==> src/rtl/unpool_pkg.sv <==
// Shared helpers for the unpooling stage: ceil-log2, fixed-point width
// derivation and the packed-unit slicing macro used by the layer blocks.
`define UNPOOL_UNIT(vec, u, w) vec[(u)*(w) +: (w)]

package unpool_pkg;

  function automatic int log2(input int value);
    int r;
    r = 0;
    while ((1 << r) < value) r++;
    return r;
  endfunction

  function automatic int fixed_bitw(input int int_bitw, input int frac_bitw);
    return int_bitw + frac_bitw;
  endfunction

endpackage

==> src/rtl/unpool_buf.sv <==
// Simple dual-port line bank: one write port, one read port with a
// registered read. One instance holds one block row of pooled samples.
module unpool_buf
  import unpool_pkg::*;
#(
  parameter int DEPTH     = 4,
  parameter int BIT_WIDTH = 13,
  localparam int ADDR_BITW = (DEPTH > 1) ? log2(DEPTH) : 1
) (
  input  logic                   clock,
  input  logic                   wr_en,
  input  logic [ADDR_BITW-1:0]   wr_addr,
  input  logic [0:BIT_WIDTH-1]   wr_data,
  input  logic [ADDR_BITW-1:0]   rd_addr,
  output logic [0:BIT_WIDTH-1]   rd_data
);

  logic [0:BIT_WIDTH-1] mem_q [DEPTH];
  logic [0:BIT_WIDTH-1] rd_data_q;

  always_ff @(posedge clock) begin
    if (wr_en) mem_q[wr_addr] <= wr_data;
    rd_data_q <= mem_q[rd_addr];
  end

  assign rd_data = rd_data_q;

endmodule

==> src/rtl/unpool.sv <==
// Nearest-neighbour 2x2 unpooling: stores each pooled block row in a
// ping-pong bank and replays it on both output rows two input rows later.
module unpool
  import unpool_pkg::*;
#(
  parameter int HEIGHT    = 4,
  parameter int WIDTH     = 8,
  parameter int W_HEIGHT  = 7,
  parameter int W_WIDTH   = 10,
  parameter int UNITS     = 12,
  parameter int INT_BITW  = 5,
  parameter int FRAC_BITW = 8,
  localparam int FIXED_BITW = fixed_bitw(INT_BITW, FRAC_BITW),
  localparam int PIX_BITW   = FIXED_BITW * UNITS,
  localparam int V_BITW     = log2(W_HEIGHT),
  localparam int H_BITW     = log2(W_WIDTH)
) (
  input  logic                clock,
  input  logic                n_rst,
  input  logic                in_enable,
  input  logic [0:PIX_BITW-1] in_pixels,
  input  logic [V_BITW-1:0]   in_vcnt,
  input  logic [H_BITW-1:0]   in_hcnt,
  output logic                out_enable,
  output logic [0:PIX_BITW-1] out_pixels,
  output logic [V_BITW-1:0]   out_vcnt,
  output logic [H_BITW-1:0]   out_hcnt
);

  localparam int DEPTH     = WIDTH / 2;
  localparam int ADDR_BITW = (DEPTH > 1) ? log2(DEPTH) : 1;

  localparam logic [V_BITW-1:0]    HEIGHT_V   = V_BITW'(HEIGHT);
  localparam logic [V_BITW-1:0]    V_WRAP     = V_BITW'(W_HEIGHT - 2);
  localparam logic [V_BITW-1:0]    V_TWO      = V_BITW'(2);
  localparam logic [H_BITW-1:0]    WIDTH_H    = H_BITW'(WIDTH);
  localparam logic [ADDR_BITW-1:0] LAST_ADDR  = ADDR_BITW'(DEPTH - 1);

  logic                 wr_en;
  logic                 wr_bank;
  logic [ADDR_BITW-1:0] wr_addr;
  logic [ADDR_BITW-1:0] rd_addr;
  logic [V_BITW-1:0]    vo;
  logic                 rd_bank;
  logic                 h_active;

  logic [1:0]        armed_d, armed_q;
  logic [1:0]        valid_d, valid_q;
  logic              rd_bank_d, rd_bank_q;
  logic              out_enable_d, out_enable_q;
  logic [V_BITW-1:0] out_vcnt_d, out_vcnt_q;
  logic [H_BITW-1:0] out_hcnt_d, out_hcnt_q;

  logic [0:PIX_BITW-1] rd_data [2];

  always_comb begin
    h_active = (in_hcnt < WIDTH_H);
    wr_en    = in_enable & in_vcnt[0] & in_hcnt[0] & (in_vcnt < HEIGHT_V) & h_active;
    wr_bank  = in_vcnt[1];
    wr_addr  = ADDR_BITW'(in_hcnt >> 1);

    // Output raster trails the input raster by two rows, wrapping through blanking.
    vo      = (in_vcnt < V_TWO) ? (in_vcnt + V_WRAP) : (in_vcnt - V_TWO);
    rd_bank = vo[1];
    rd_addr = h_active ? ADDR_BITW'(in_hcnt >> 1) : '0;
  end

  always_comb begin
    armed_d = armed_q;
    valid_d = valid_q;
    if (wr_en && (wr_addr == '0)) armed_d[wr_bank] = 1'b1;
    // A bank only becomes readable once a whole row was written after reset.
    if (wr_en && (wr_addr == LAST_ADDR) && armed_q[wr_bank]) valid_d[wr_bank] = 1'b1;

    rd_bank_d    = rd_bank;
    out_enable_d = (vo < HEIGHT_V) & h_active & valid_q[rd_bank];
    out_vcnt_d   = vo;
    out_hcnt_d   = in_hcnt;
  end

  always_ff @(posedge clock) begin
    if (n_rst) begin
      armed_q      <= '0;
      valid_q      <= '0;
      rd_bank_q    <= 1'b0;
      out_enable_q <= 1'b0;
      out_vcnt_q   <= '0;
      out_hcnt_q   <= '0;
    end else begin
      armed_q      <= armed_d;
      valid_q      <= valid_d;
      rd_bank_q    <= rd_bank_d;
      out_enable_q <= out_enable_d;
      out_vcnt_q   <= out_vcnt_d;
      out_hcnt_q   <= out_hcnt_d;
    end
  end

  for (genvar b = 0; b < 2; b++) begin : g_bank
    unpool_buf #(
      .DEPTH     (DEPTH),
      .BIT_WIDTH (PIX_BITW)
    ) u_buf (
      .clock   (clock),
      .wr_en   (wr_en && (wr_bank == 1'(b))),
      .wr_addr (wr_addr),
      .wr_data (in_pixels),
      .rd_addr (rd_addr),
      .rd_data (rd_data[b])
    );
  end

  assign out_enable = out_enable_q;
  assign out_pixels = out_enable_q ? rd_data[rd_bank_q] : '0;
  assign out_vcnt   = out_vcnt_q;
  assign out_hcnt   = out_hcnt_q;

endmodule

==> config.mk <==
export PLATFORM = ihp-sg13g2
export DESIGN_NAME = unpool
export DESIGN_NICKNAME = d
export VERILOG_FILES = /design/src/rtl/unpool_pkg.sv /design/src/rtl/unpool_buf.sv /design/src/rtl/unpool.sv
export SDC_FILE = /design/constraint.sdc
export NUM_CORES = 2
export LEC_CHECK = 0
export ABC_AREA = 0
export BUFFER_PORTS_ARGS = -buffer_cell sg13g2_buf_2
export CAP_MARGIN = 20
export CORE_ASPECT_RATIO = 1.25
export CORE_MARGIN = 35
export CORE_UTILIZATION = 50
export DETAILED_ROUTE_END_ITERATION = 8
export PLACE_DENSITY = 0.7
export SETUP_SLACK_MARGIN = 0.2
export SYNTH_ARGS = -nofsm -noshare
export SYNTH_HDL_FRONTEND = slang
export SYNTH_HIERARCHICAL = 1
export SYNTH_SLANG_ARGS = --single-unit
==> constraint.sdc <==
create_clock -name clock -period 1.8 [get_ports clock]
set_clock_uncertainty 0.1 [all_clocks]
set_input_delay 0.18 -clock clock [delete_from_list [all_inputs] [get_ports clock]]
set_output_delay 0.18 -clock clock [all_outputs]
set_load 0.01 [all_outputs]
==> results.txt <==
* Number of warnings reported in the yosys synthesis log: 5
- In the global route stage, overall resource usage came out at roughly 8.3%.
- Final instance count without filler cells: between 6000 and 7000
- Critical path data required time: about 1.5 ns
* Number of clock sinks seen by CTS: between 1500 and 2000
* Via count: 34700
- Of the synthesized area, sequential elements account for between 60% and 70%.
* Maximum fanout count along the critical path: 8
* Number of global-route vias before repair: roughly 39000
- Together, buffers and inverters on the worst path number 5.
- Among all flip-flop cells after synthesis, the most frequent one is sg13g2_dfrbpq_1.
- The first global-routing pass estimated ~310000 um of wire.
* First-pass iteration count of the detailed router: 4
- Hold path cells: 3
* Final antenna diode count: 0
- Max-cap viol count: 0
* CTS tree: built
- Counting the fill cells in the layout gives roughly 11000.
- Cell at the root of the clock tree: sg13g2_buf_16
* Final period demand of the worst path: between 1.5 and 2 ns
- For this run the aggregate overflow at the end of global routing stands at 0.
- The endpoint identified for the worst register-to-register timing path is out_enable.
- Detailed routing placed a total of about 1200 um of wire on Metal4.
- The worst register-to-register path begins at valid_q[1].
- Layout-stage area growth over the synthesis result: 23.2%
- The clock reaches the later pin of the worst-skew pair after approximately 0.44 ns.
- Setup slack on the worst reg-to-reg path comes out at roughly 0.84 ns.
- Initial standard-cell utilization of the core: 50.4%
- Number of well taps: 0
* Leak: roughly 7100 nW
* Clock Tree Buf Depth: 4
- In this run, synthesis produced a sequential element count of around 1600.
* Mapped cell area: around 0.12 mm2
- Most frequent cells in the layout: sg13g2_tiehi, sg13g2_dfrbpq_1, sg13g2_mux2_1
* Clock slew seen by the registers of the worst setup and hold paths: about 0.020 ns
- Placed wire-length estimate: around 160000 um
* Die area: between 0.3 and 0.4 mm2
* Fraction of layout instances using a drive strength above 1: between 10% and 20%
* FP Rows: ~150
* Post-detailed-routing wire length: 211000 um
* Routed length on Metal3: 95400 um
- Clock tree synthesis inserted a total of around 250 buffers.
* Worst Setup Path Type: reg -> out
* Flip-flop and latch area: roughly 0.077 mm2
- The number of pins with negative max-slew slack in the final report came to 0.
- The path class of the tightest hold or removal check is in -> reg.
* DR DRC count: 0
- Top cell type's share of synthesized area: between 60% and 70%
- The slowest stage of the critical path belongs to the cell sg13g2_dfrbpq_2.
- Static timing analysis puts the maximum clock frequency at between 500 and 600 MHz.
- In this run the standard cell core region covers around 0.25 mm2.
- After technology mapping, the gate count stands at roughly 3800.
- Buffers placed on the I/O ports in this run total between 300 and 400.
- Avg Cell Area, Syn: 32.9 um2
- Post-detailed-route wirelength per cell: 33.6 um
- The net count of the finished layout is between 6000 and 7000.
* Final core utilization: 62.1%
- In this run the power density over the cells is between 500 and 600 mW/mm2.
- Instance count on the critical path: 7
* Data arrival time of the worst path: 1.41 ns
- At the end of routability-driven placement, the weighted congestion stood at around 0.51.
- Across the VDD grid, the largest voltage drop is 0.0268 V.
- In this run, the number of DRC markers left after iteration 0 of detailed routing was around 1100.
* Mean number of vias per cell: about 5.5
* Final Total Pwr: between 80 and 90 mW
* DIE HEIGHT: roughly 630 um
- Measured against its own limit, the worst slew margin works out to between 80 and 90%.
* Most common cell on crit path: sg13g2_buf_16
- The max-fanout violation count is 1.
* Library cell occupying the most area in the post-synthesis netlist: sg13g2_dfrbpq_1
- Min-Delay Startpoint: n_rst
- The run finished, with violations left.
* Width of the chip: around 510 um
* # placed instances: 5859
* Endpoint, Worst Hold: out_hcnt[1]
- The final-report hold violation count came to 0.
- Number of antenna violations at the first check in global routing: 0
- Antenna Violating Nets Remaining: 0
- In this run, distinct cell masters in the synthesized netlist total 26.
* CP delay by family, top: buffers and inverters
- RSZ-0062 raised after global routing: yes
- Number of I/O pins: 330
* Most common library cell in the layout ignoring fill and taps: sg13g2_tiehi
- Multi-input logic area: slightly below 0.04 mm2
- Cells on worst reg2reg path: 3
- STA classifies the critical path startpoint as a flip-flop.
- Top layer reached by signal wires: Metal4
- Traced cell by cell, the critical path runs through buf_16, buf_16, buf_16, buf_16, mux2_2, and2_1, buf_2.
- Yosys attributes the largest share of cell area to sg13g2_dfrbpq_1, sg13g2_mux2_1, sg13g2_mux4_1, sg13g2_buf_16, sg13g2_buf_8.
* Element type at the critical path end: output port
- Entering global routing, the biggest net connects 17 pins.
- At the pin with the least slew margin, the transition time is approximately 0.31 ns.
- The largest single stage delay on the critical path is between 0.2 and 0.3 ns.
* Violations in the final reports: fanout limit
* DRT Metal2 WL: 115000 um
- Dividing the final minimum period by the clock period gives between 90% and 100%.
* Count of endpoints failing setup in the final report: 0
- CTS built an H-tree with a depth of 5.
- Summed negative setup slack over all endpoints: 0 ns
## final cells by class
cell class	count	area share (%)
Clock inverter	1	0.00715
Sequential cell	1572	50.6
Timing Repair Buffer	976	8.60
Inverter	9	0.0429
Multi-Input combinational cell	1915	25.8
Clock buffer	251	7.48
Tie cell	1572	7.49
## routing by layer
layer	GRT usage, %	vias to the layer above
Metal3	13.8	123
Metal2	20.0	15600
Metal4	0.0370	0
Metal1	-	19000
Metal5	0	-
## worst max-delay path by stage
stage	startpoint	end
2_1_floorplan	in_vcnt[1]	g_bank[1].u_buf/mem_q[0][100]
3_3_place_gp	in_vcnt[0]	g_bank[0].u_buf/mem_q[2][140]
3_5_place_dp	in_vcnt[0]	g_bank[1].u_buf/mem_q[2][44]
4_1_cts	out_vcnt[1]	out_pixels[100]
5_1_grt	out_vcnt[1]	out_pixels[58]
6_report	out_vcnt[1]	out_pixels[136]
## worst reg2reg max path: cells and delay by family, from the launching register on
| family | cells | stage delay, ns |
|---|---|---|
| AOI/OAI and AO/OA | 1 | 0.06 |
| buffers and inverters | 1 | 0.39 |
| DFF | 1 | 0.18 |
| and+or+nand+nor | 1 | 0.09 |
## logic make-up (layout without fill, tap and decap cells)
logic type	count (synthesis)	count (layout)	synth area share [%]
xor gates and xnor gates	1	1	0.0117
other	3	1572	0.0176
muxes	1716	1716	30.2
DFF	1572	1572	62.3
buffers and inverters	264	1237	5.95
AOI/OAI and AO/OA	5	5	0.0381
and+or+nand+nor	193	193	1.44
## metrics by stage
step | area [um2] | worst slack [ns] | hold slack, ns
2_1_floorplan | 135000 | 0.471 | 0.139
3_3_place_gp | 137000 | 0.0654 | 0.175
3_5_place_dp | 137000 | 0.0739 | 0.177
4_1_cts | 152000 | -0.0467 | 0.0317
5_1_grt | 152000 | -0.0951 | 0.0357
6_report | 152000 | 0.113 | 0.167
## synth_stat cells (4+ instances only)
library cell / number
sg13g2_mux4_1: 312
sg13g2_buf_4: 24
sg13g2_buf_8: 82
sg13g2_dfrbpq_1: 1572
sg13g2_inv_1: 5
sg13g2_nor2b_1: 10
sg13g2_nand3_1: 6
sg13g2_mux2_1: 1404
sg13g2_buf_16: 101
sg13g2_and2_1: 157
sg13g2_nand4_1: 4
sg13g2_buf_2: 45
sg13g2_nor3_2: 4
sg13g2_nor2_1: 5
## timing repair
item	in CTS	in global routing
endpoints found under the setup margin	156	211
hold endpoints to repair	1260	0
resized for setup	156	36
hold buffers	170	0
setup buffers	9	6
pin swaps	36	14
## sequential cells by signal (all words and copies together) (netlist names)
name / count
armed_q: 2
g_bank.u_buf/mem_q: 1248
g_bank.u_buf/rd_data: 312
out_enable: 1
out_hcnt: 4
out_vcnt: 3
valid_q: 2
## power breakdown
part | internal [mW] | total, mW | switching (mW)
registers | 51.3 | 52.2 | 0.903
clock network | 20.3 | 30.5 | 10.2
logic | 2.83 | 4.48 | 1.65
Power figures use the tool's default switching activity.
